$ cat config.mk
export PLATFORM = ihp-sg13g2
export DESIGN_NAME = avmm_rr_arbiter
export DESIGN_NICKNAME = d
export VERILOG_FILES = /design/src/rtl/avmm_rr_arbiter.sv
export SDC_FILE = /design/constraint.sdc
export NUM_CORES = 1
export LEC_CHECK = 0
export BUFFER_PORTS_ARGS = -buffer_cell sg13g2_buf_4
export CAP_MARGIN = 30
export CORE_UTILIZATION = 47
export CTS_BUF_LIST = sg13g2_buf_16
export DETAILED_ROUTE_END_ITERATION = 7
export PLACE_DENSITY_LB_ADDON = 0.1
export SETUP_SLACK_MARGIN = 0.05
export SYNTH_ARGS = -nofsm -noshare
export SYNTH_HDL_FRONTEND = slang
export SYNTH_SLANG_ARGS = --single-unit
$ cat constraint.sdc
create_clock -name clk -period 4.35 [get_ports clk]
set_clock_uncertainty 0.1 [all_clocks]
set_input_delay 0.6525 -clock clk [delete_from_list [all_inputs] [get_ports clk]]
set_output_delay 0.6525 -clock clk [all_outputs]
set_load 0.02 [all_outputs]
$ cat src/rtl/avmm_rr_arbiter.sv
// rtl/avmm_rr_arbiter.sv - round-robin arbiter sharing one Avalon-MM slave port among NREQ requesters
module avmm_rr_arbiter #(
  parameter int NREQ      = 4,
  parameter int ADDRWIDTH = 10,
  parameter int DATAWIDTH = 64,
  parameter int TIMEOUT   = 255
) (
  input  logic                           clk,
  input  logic                           rst,
  input  logic [NREQ-1:0]                req_i,
  input  logic [NREQ-1:0]                req_write_i,
  input  logic [NREQ*ADDRWIDTH-1:0]      req_addr_i,
  input  logic [NREQ*DATAWIDTH-1:0]      req_wdata_i,
  input  logic [NREQ*(DATAWIDTH/8)-1:0]  req_byteen_i,
  output logic [NREQ-1:0]                done_o,
  output logic                           err_o,
  output logic [DATAWIDTH-1:0]           rdata_o,
  output logic                           busy_o,
  output logic                           m_read,
  output logic                           m_write,
  output logic [ADDRWIDTH-1:0]           m_address,
  output logic [DATAWIDTH-1:0]           m_writedata,
  output logic [DATAWIDTH/8-1:0]         m_byteenable,
  input  logic [DATAWIDTH-1:0]           m_readdata,
  input  logic                           m_readdatavalid,
  input  logic                           m_waitrequest
);

  localparam int BEW = DATAWIDTH / 8;
  localparam int IW  = (NREQ > 1) ? $clog2(NREQ) : 1;

  typedef enum logic [1:0] {S_IDLE, S_ISSUE, S_WAIT_RD, S_DONE} state_t;

  state_t          state;
  logic [IW-1:0]   grant;
  logic [IW-1:0]   last_grant;
  logic [IW-1:0]   pick;
  logic [IW-1:0]   idx;
  logic            found;
  logic            is_write;
  logic [15:0]     cnt;

  logic [ADDRWIDTH-1:0] addr_a   [NREQ];
  logic [DATAWIDTH-1:0] wdata_a  [NREQ];
  logic [BEW-1:0]       byteen_a [NREQ];

  for (genvar k = 0; k < NREQ; k++) begin : g_unpack
    assign addr_a[k]   = req_addr_i[k*ADDRWIDTH +: ADDRWIDTH];
    assign wdata_a[k]  = req_wdata_i[k*DATAWIDTH +: DATAWIDTH];
    assign byteen_a[k] = req_byteen_i[k*BEW +: BEW];
  end

  // First requester strictly after last_grant, wrapping; last_grant itself is checked last.
  always_comb begin
    pick  = '0;
    idx   = '0;
    found = 1'b0;
    for (int i = 1; i <= NREQ; i++) begin
      idx = IW'((int'(last_grant) + i) % NREQ);
      if (!found && req_i[idx]) begin
        pick  = idx;
        found = 1'b1;
      end
    end
  end

  always_ff @(posedge clk or posedge rst) begin
    if (rst) begin
      state        <= S_IDLE;
      grant        <= '0;
      last_grant   <= IW'(NREQ - 1);
      is_write     <= 1'b0;
      cnt          <= '0;
      done_o       <= '0;
      err_o        <= 1'b0;
      rdata_o      <= '0;
      busy_o       <= 1'b0;
      m_read       <= 1'b0;
      m_write      <= 1'b0;
      m_address    <= '0;
      m_writedata  <= '0;
      m_byteenable <= '0;
    end else begin
      case (state)
        S_IDLE: begin
          if (found) begin
            grant        <= pick;
            is_write     <= req_write_i[pick];
            m_write      <= req_write_i[pick];
            m_read       <= !req_write_i[pick];
            m_address    <= addr_a[pick];
            m_writedata  <= wdata_a[pick];
            m_byteenable <= byteen_a[pick];
            cnt          <= '0;
            busy_o       <= 1'b1;
            state        <= S_ISSUE;
          end
        end
        S_ISSUE: begin
          cnt <= cnt + 16'd1;
          if (!m_waitrequest && (is_write || m_readdatavalid)) begin
            m_read        <= 1'b0;
            m_write       <= 1'b0;
            rdata_o       <= is_write ? '0 : m_readdata;
            done_o[grant] <= 1'b1;
            state         <= S_DONE;
          end else if (cnt >= 16'(TIMEOUT)) begin
            m_read        <= 1'b0;
            m_write       <= 1'b0;
            err_o         <= 1'b1;
            done_o[grant] <= 1'b1;
            state         <= S_DONE;
          end else if (!m_waitrequest) begin
            m_read <= 1'b0;
            state  <= S_WAIT_RD;
          end
        end
        S_WAIT_RD: begin
          cnt <= cnt + 16'd1;
          if (m_readdatavalid) begin
            rdata_o       <= m_readdata;
            done_o[grant] <= 1'b1;
            state         <= S_DONE;
          end else if (cnt >= 16'(TIMEOUT)) begin
            err_o         <= 1'b1;
            done_o[grant] <= 1'b1;
            state         <= S_DONE;
          end
        end
        default: begin
          done_o     <= '0;
          err_o      <= 1'b0;
          rdata_o    <= '0;
          busy_o     <= 1'b0;
          last_grant <= grant;
          state      <= S_IDLE;
        end
      endcase
    end
  end

endmodule

==> out/results.tsv, run 1 <==
metric	value	unit
Metal4 routed WL	1.61	mm
H-tree levels	5	
# resized after CTS	0	
Via density	6.04	
I/O Buffers	557	
post-synthesis cell count	749	
sequential area share after synthesis	51.2	%
Req. time, crit path	4.42	ns
commonest cells after routing, fill and taps aside	buf_4 (558), dfrbpq_1 (177), buf_1 (103)	
Worst VDD drop	0.00631	V
Ports	558	
top post-synthesis cells by area	dfrbpq_1 (51%), mux4_1 (18%), mux2_1 (9.1%), o21ai_1 (4.3%), nand3_1 (3.7%)	
# DRC	0	
PwrDens	329	mW/mm^2
Final Non-Filler Cells	1415	
Tapcells	0	
Cells after DPL	1351	
Placed Area	0.0251	sq mm
Synth Net Count	1153	
design area	0.0275	sq mm
die area	0.0505	sq mm
grt ovf	0	
Core Region	0.0350	sq mm
Initial Util	48.3	%
share of the synthesized area in the top cell type	51.2	%
Global Route Usage Sum	14.6	%
vias	8542	
Tmin final	2.63	ns
Post-Syn Area per Cell	22.6	sq um
final worst path period share	60.5	%
max-fanout violation count	1	
initial antenna violation count	0	
clock-pin slew of the registers on the worst-case setup and hold paths	0.02	ns
RD Place Congestion	0.731	
Setup crit end kind	flop	
CP max FO	8	
# Max-Cap Violations	0	
final HPWL from detailed placement	48.0	mm
fin nets	1806	
first-pass GRT wire length	79.8	mm
Root Driver	buf_16	
initial DRC count	550	
register bit count reported by yosys	177	
CTS sink count	177	
chip height	225	um
Setup-failing EPs final	0	
status	complete, but fails checks	
# hold bufs at CTS	0	
sum of routed wire segments on Metal2	27.3	mm
failing checks	fanout limit	
Pins Over Slew Limit	0	
most common cell after layout, fill and taps aside	buf_4	
vias in the first global route	9331	
row count	49	
antenna cells	0	
DR pass1 iterations	4	
Metal3 Wirelength	27.7	mm
worst-case clock buffer depth	3	
Distinct cells, synth	32	
Critical Path Start Type	input port	
setup TNS	0	ns
largest area contributor in the netlist	dfrbpq_1	
Final Hold Vio Count	0	
Post-CTS Setup Inserts	0	
Syn-to-layout area delta	62.2	%
routed len/inst	40.1	um
die width	225	um
Max Fclk	380	MHz
critical path class	input port to flop	
ANT nets after route	0	
Worst Hold Class	flop to flop	
slew margin rel.	69.3	%
Data arrival, critical path	2.70	ns
CTS tree	done	
Num CTS Buffers	49	
share of cells above drive strength 1	43.3	%
Hold Slack	0.188	ns
YS warnings	1	
WL final	56.7	mm
RSZ-0062 raised after global routing	no	
largest net degree at the start of global routing	17	
Mapped Area	0.0169	sq mm
Pleak	793	nW
worst slew pin tran	0.770	ns
Clock Latency Late Sink	0.29	ns
## final timing paths
check / start / end / slack, ns / cells past startpoint
hold / removal: done_o[3] / done_o[3] / 0.19 / 2
setup / recovery: req_i[1] / m_writedata[34] / 1.72 / 8
setup reg to reg: last_grant[1] / m_writedata[34] / 1.90 / 7
min in group asynchronous: rst / cnt[0] / 0.60 / 2
hold reg to reg: done_o[3] / done_o[3] / 0.19 / 2
max in group asynchronous: rst / m_writedata[34] / 2.60 / 6
## area by class of cell
| cell class | instances | area (sq um) |
|---|---|---|
| Clock buffer | 49 | 2220 |
| Multi-Input combinational cell | 440 | 7230 |
| Inverter | 72 | 392 |
| Timing Repair Buffer | 662 | 8860 |
| Fill cell | 1257 | 7580 |
| Clock inverter | 15 | 81.6 |
| Sequential cell | 177 | 8670 |
## critical path, cell delays in order
cell     delay, ns
buf_4         0.08
nor2b_1       0.13
a21oi_1       0.07
o21ai_1       0.61
buf_4         0.35
buf_1         0.35
mux4_1        0.33
mux2_1        0.12
## state kept, by name, summed over array words and instances, names as in the netlist
| signal | count |
|---|---|
| rdata_o | 64 |
| grant | 2 |
| m_byteenable | 8 |
| cnt | 16 |
| is_write | 1 |
| busy_o | 1 |
| m_read | 1 |
| m_writedata | 64 |
| m_address | 10 |
| err_o | 1 |
| state | 2 |
| done_o | 4 |
| m_write | 1 |
| last_grant | 2 |
## metrics by stage
stage               utilization, %  total power [mW]  worst slack, ns
finish                        78.4              9.03             1.72
global route                  78.4              9.35             1.62
CTS                           78.4              9.03             1.74
detailed placement            71.8              6.74             1.42
global placement              71.8              6.69             1.40
floorplan                        -              5.43            0.383
## synth_stat cells (all sizes together)
master  instances
nor2           12
buf            60
a221oi          7
xnor2           1
and2           11
xor2            3
nand2b          5
o21ai          81
nor2b           4
nand4           2
a22oi           4
or2             5
nor3            9
nand3b          1
a21oi          21
mux2           85
dfrbpq        177
inv            72
and3            7
and4            2
a21o            3
nor4            3
nand2          23
mux4           82
nand3          69
## report_power, final
group	total (mW)	switching [mW]	internal (mW)
Clock	2.26	0.621	1.64
Sequential	3.37	0.260	3.11
Combinational	3.39	1.53	1.86
Total	9.03	2.41	6.61
## logic make-up after synthesis
kind of cell | synth area share, %
flops | 51.2
mux | 27.6
simple gates | 8.22
buf+inv | 6.06
compound gates | 6.58
xor+xnor | 0.343
## metal layers
layer,track usage (%),share of wire [%]
Metal2,33.5,48
Metal3,25.3,49
Metal4,0.528,2.8
Metal5,0,0.21
(Power assumes the default switching activity.)
==> run 2: changes to the inputs <==
- clock period: 4.35 -> 2.45 ns (I/O delays scaled with it)
==> out/results.tsv, run 2 (same netlist as run 1, synthesis figures left out) <==
metric	value	unit	change
Max Fclk	509	MHz	
vias in the first global route	9349		+0.19%
Final Non-Filler Cells	1447		+2.3%
sequential cell area	0.00867	sq mm	unchanged
setup TNS	0	ns	unchanged
initial antenna violation count	0		unchanged
antenna cells	0		unchanged
CTS tree	done		
Num CTS Buffers	49		unchanged
WL final	55.1	mm	-2.9%
ANT nets after route	0		unchanged
share of cells above drive strength 1	44.9	%	+1.7 points
Finished Core Util	79.5	%	+1.1 points
Top Registers	m_writedata: 64 flops, rdata_o: 64 flops, cnt: 16 flops		
Root Driver	buf_16		
Pleak	771	nW	-2.7%
Hold Slack	0.143	ns	-0.0449 ns
Clock Latency Late Sink	0.29	ns	about the same
Cells after DPL	1383		+2.4%
Data arrival, critical path	2.02	ns	-0.68 ns
Placed Area	0.0255	sq mm	+1.6%
Global Route Usage Sum	14.1	%	-0.54 points
die area	0.0505	sq mm	unchanged
Initial Util	48.3	%	unchanged
Pins Over Slew Limit	0		unchanged
final HPWL from detailed placement	47.1	mm	-1.9%
Setup-failing EPs final	0		unchanged
routed len/inst	38.0	um	-5.0%
Worst Hold Class	input port to flop		
die width	225	um	unchanged
Core Region	0.0350	sq mm	unchanged
commonest cells after routing, fill and taps aside	buf_4 (560), dfrbpq_1 (177), buf_1 (98)		
Req. time, crit path	2.50	ns	-1.92 ns
final worst slack	0.487	ns	-1.23 ns
clock-pin slew of the registers on the worst-case setup and hold paths	0.02	ns	about the same
H-tree levels	5		unchanged
worst-case clock buffer depth	3		unchanged
vias	8626		+0.98%
Setup crit end kind	flop		
row count	49		unchanged
Final Hold Vio Count	0		unchanged
post-place setup slack	0.380	ns	-1.04 ns
CTS sink count	177		unchanged
DR pass1 iterations	4		unchanged
RSZ-0062 raised after global routing	no		
status	complete, but fails checks		
CP max FO	8		unchanged
Via density	5.96		-1.2%
Post-CTS Setup Inserts	0		unchanged
Syn-to-layout area delta	64.6	%	
grt ovf	0		unchanged
initial DRC count	387		-30%
I/O Buffers	557		unchanged
# resized after CTS	0		unchanged
# DRC	0		unchanged
chip height	225	um	unchanged
failing checks	fanout limit		
slew margin rel.	77.8	%	+8.5 points
total power	16.3	mW	+80%
PwrDens	583	mW/mm^2	+77%
# Max-Cap Violations	0		unchanged
first-pass GRT wire length	77.3	mm	-3.2%
RD Place Congestion	0.727		-0.56%
most common cell after layout, fill and taps aside	buf_4		
worst slew pin tran	0.556	ns	-0.214 ns
max-fanout violation count	1		unchanged
final worst path period share	80.1	%	
fin nets	1838		+1.8%
area of the multi-input gates	0.00723	sq mm	unchanged
# hold bufs at CTS	0		unchanged
largest net degree at the start of global routing	17		unchanged
Critical Path Start Type	flop		
Fill cells	1270		+1.0%
Tapcells	0		unchanged
Tmin final	1.96	ns	
Worst VDD drop	0.00659	V	+4.6%
critical path class	flop to flop		
Ports	558		unchanged
design area	0.0279	sq mm	+1.5%
run 2: cell count changes in the layout (fill, tap and decap cells not counted):
cell	previous run	this run
buf_1	103	98
buf_2	1	30
buf_4	558	560
buf_8	0	6
inv_1	87	86
inv_2	0	1
run 2: path summary, 6_finish.rpt:
path	startpoint	to	slack, ns	cells after the start
setup reg to reg	state[0]	rdata_o[10]	0.49	9
hold reg to reg	done_o[1]	done_o[1]	0.19	2
max in group asynchronous	rst	rdata_o[14]	1.31	6
hold / removal	m_readdata[35]	rdata_o[35]	0.14	3
setup / recovery	state[0]	rdata_o[10]	0.49	9
min in group asynchronous	rst	grant[0]	0.26	2
run 2: critical path, cell delays in order (launching register included):
cell	delay, ns
dfrbpq_1	0.23
buf_1	0.15
a21oi_1	0.06
a21oi_1	0.40
buf_2	0.18
buf_1	0.12
buf_1	0.15
buf_1	0.20
buf_1	0.14
o21ai_1	0.09
run 2: power by group:
group / internal, mW / switching (mW) / total, mW
combinational: 3.51 / 2.75 / 6.26
clock: 2.91 / 1.11 / 4.02
sequential: 5.52 / 0.452 / 5.97
run 2: area by class of cell:
cell class                 count  area share, %
inverter                      72           1.41
timing repair buffer         694           33.2
clock buffer                  49           7.98
clock inverter                15          0.293
multi-input combinational    440           26.0
sequential                   177           31.1
run 2: metal layers:
metal	GRT usage [%]	wire [um]
Metal2	31.8	26000
Metal5	0	45
Metal4	0.130	1110
Metal3	25.0	27900
==> run 3: changes to the inputs <==
- ABC_AREA: unset -> 1
- CORE_UTILIZATION: 47 -> 50
- clock period: 2.45 -> 1.9 ns (I/O delays scaled with it)
==> out/results.tsv, run 3 <==
metric	value	unit	change
Worst VDD drop	0.0214	V	+220%
Worst Hold Class	input port to flop		
Placed Area	0.0283	sq mm	+11%
largest net degree at the start of global routing	17		unchanged
Fill cells	1461		+15%
Setup crit end kind	flop		
row count	52		+6.1%
status	complete, but fails checks		
Tmin final	1.82	ns	-0.142 ns
final worst path period share	95.8	%	+16 points
RD Place Congestion	0.640		-12%
Initial Util	50.7	%	+2.4 points
max-fanout violation count	1		unchanged
Num CTS Buffers	49		unchanged
routed len/inst	29.0	um	-24%
final worst slack	0.0791	ns	-0.408 ns
worst-case reg-to-reg path depth	16		+7
Root Driver	buf_16		
Synth Net Count	1937		+68%
RSZ-0062 raised after global routing	yes		
cells along the critical path	inv_4 -> nand2_2 -> nand2_2 -> nand2_2 -> nor2_2 -> nand2_2 -> nand3_1 -> nand2_2 -> buf_8 -> buf_16 -> buf_16 -> buf_2 -> nand2_1 -> nand3_1 -> nand3_1 -> nand2_1		
critical path's slowest cell	dfrbpq_2		
post-place setup slack	-0.0423	ns	-0.422 ns
Critical Path Start Type	flop		
# DRC	0		unchanged
vias in the first global route	12800		+37%
ANT nets after route	0		unchanged
Global Route Usage Sum	15.2	%	+1.1 points
hold depth	3		unchanged
Mapped Area	0.0198	sq mm	+17%
fin nets	2695		+47%
sequential area share after synthesis	43.8	%	-7.5 points
share of cells above drive strength 1	33.2	%	-12 points
grt ovf	0		unchanged
Core Region	0.0391	sq mm	+12%
CP max FO	8		unchanged
Tapcells	0		unchanged
initial DRC count	1104		+190%
die area	0.0548	sq mm	+8.4%
CP delay by family, top	simple AND/OR/NAND/NOR gates		
WL final	66.8	mm	+21%
CTS sink count	177		unchanged
YS warnings	1		unchanged
clock-pin slew of the registers on the worst-case setup and hold paths	0.02	ns	about the same
CP most frequent cell	nand2_2		
Finished Core Util	82.2	%	+2.7 points
count leader, synth	nand2_1		
commonest cells after routing, fill and taps aside	buf_4 (564), nand2_1 (442), inv_1 (285)		
antenna cells	0		unchanged
first-pass GRT wire length	94.3	mm	+22%
Pleak	797	nW	+3.3%
Critical Path Max Stage Delay	0.24	ns	-0.16 ns
Crit path buffers/inverters	5		-1
Worst path depth	16		+7
Distinct cells, synth	30		-6.3%
post-synthesis cell count	1533		+100%
failing checks	fanout limit		
share of the synthesized area in the top cell type	43.8	%	-7.5 points
top cells by count, synth	nand2_1 (460), inv_1 (271), nand3_1 (210)		
final HPWL from detailed placement	53.4	mm	+14%
Post-Syn Area per Cell	12.9	sq um	-43%
# Max-Cap Violations	0		unchanged
Pins Over Slew Limit	0		unchanged
worst-case clock buffer depth	3		unchanged
Data arrival, critical path	1.89	ns	-0.13 ns
largest area contributor in the netlist	dfrbpq_1		
register bit count reported by yosys	177		unchanged
vias	13100		+52%
Setup-failing EPs final	0		unchanged
Via density	5.68		-4.8%
Max Fclk	549	MHz	+7.8%
Top Registers	m_writedata: 64 flops, rdata_o: 64 flops, cnt: 16 flops		
Clock Latency Late Sink	0.30	ns	about the same
design area	0.0321	sq mm	+15%
Ports	558		unchanged
initial antenna violation count	0		unchanged
die width	234	um	+4.1%
H-tree levels	5		unchanged
critical path class	flop to flop		
Most used DFF post-synth	dfrbpq_1		
worst slew pin tran	0.267	ns	-0.289 ns
I/O Buffers	557		unchanged
PwrDens	887	mW/mm^2	+52%
DR pass1 iterations	5		+1
slew margin rel.	89.3	%	+12 points
top post-synthesis cells by area	dfrbpq_1 (44%), nand2_1 (17%), nand3_1 (9.6%), o21ai_1 (9.5%), inv_1 (7.4%)		
chip height	234	um	+4.1%
most common cell after layout, fill and taps aside	buf_4		
CTS tree	done		
Req. time, crit path	1.97	ns	-0.53 ns
Final Hold Vio Count	0		unchanged
Syn-to-layout area delta	62.1	%	
run 3: changes by cell type after synthesis, sizes merged, moves of 15 or more:
cell	delta
buf	+40
inv	+201
mux2	-85
mux4	-82
nand2	+452
nand2b	+18
nand3	+141
nor2	+15
o21ai	+127
run 3: worst paths after layout:
check / startpoint / to / slack, ns
worst max-delay path: last_grant[0] / is_write / 0.08
worst min-delay path: m_readdata[39] / rdata_o[39] / 0.06
worst max register to register: last_grant[0] / is_write / 0.08
worst min register to register: m_read / m_read / 0.19
max in group asynchronous: rst / rdata_o[2] / 0.94
min in group asynchronous: rst / rdata_o[15] / 0.28
run 3: repair_timing:
action / in CTS / in global routing
resized for setup: 2 / 150
cloned: 0 / 0
hold endpoints to repair: 0 / 12
hold buffers: 0 / 12
pin swaps: 1 / 56
setup endpoints to repair: 18 / 79
setup buffers: 1 / 25
run 3: power breakdown:
| part | switching [mW] | internal (mW) | total (mW) |
|---|---|---|---|
| Sequential | 0.705 | 7.57 | 8.28 |
| Combinational | 7.72 | 7.28 | 15.0 |
| Clock | 1.46 | 3.76 | 5.22 |
run 3: tightest hold or removal path, cell delays in order:
cell and delay [ns]:
buf_4 0.06, nand3_1 0.04, o21ai_1 0.04
run 3: final cells by class:
cell class | instances | area, sq um | area share (%)
Timing Repair Buffer | 807 | 11400 | 35.5
Sequential cell | 177 | 8670 | 27.0
Multi-Input combinational cell | 983 | 8240 | 25.7
Clock buffer | 49 | 2220 | 6.92
Inverter | 273 | 1500 | 4.67
Clock inverter | 15 | 81.6 | 0.254
run 3: kinds of logic (layout without fill, tap and decap cells):
| kind of cell | count (synthesis) | count (layout) | share of synthesized area, % |
|---|---|---|---|
| XOR/XNOR | 2 | 2 | 0.147 |
| AND/OR/NAND/NOR | 752 | 752 | 30.4 |
| AO/OA/AOI/OAI | 229 | 229 | 10.7 |
| flip-flops | 177 | 177 | 43.8 |
| buffers and inverters | 373 | 1144 | 15.1 |
run 3: layer usage:
layer / GRT usage, % / routed length (um) / up-vias
Metal5: 0 / 33 / -
Metal4: 1.27 / 4280 / 8
Metal3: 23.4 / 28200 / 543
Metal2: 37.8 / 34300 / 6107
Metal1: - / - / 6424
run 3: through the flow:
step | total power, mW | hold slack [ns] | cells | TNS (ns)
final | 28.5 | 0.0576 | 2304 | 0
after global routing | 30.0 | 0.000894 | 2304 | -0.336
after detailed placement | 20.3 | 0.185 | 2203 | -0.156
after floorplan | 16.2 | 0.161 | 1533 | 0
after global placement | 20.0 | 0.171 | 2202 | 0
after CTS | 25.7 | 0.0229 | 2268 | 0
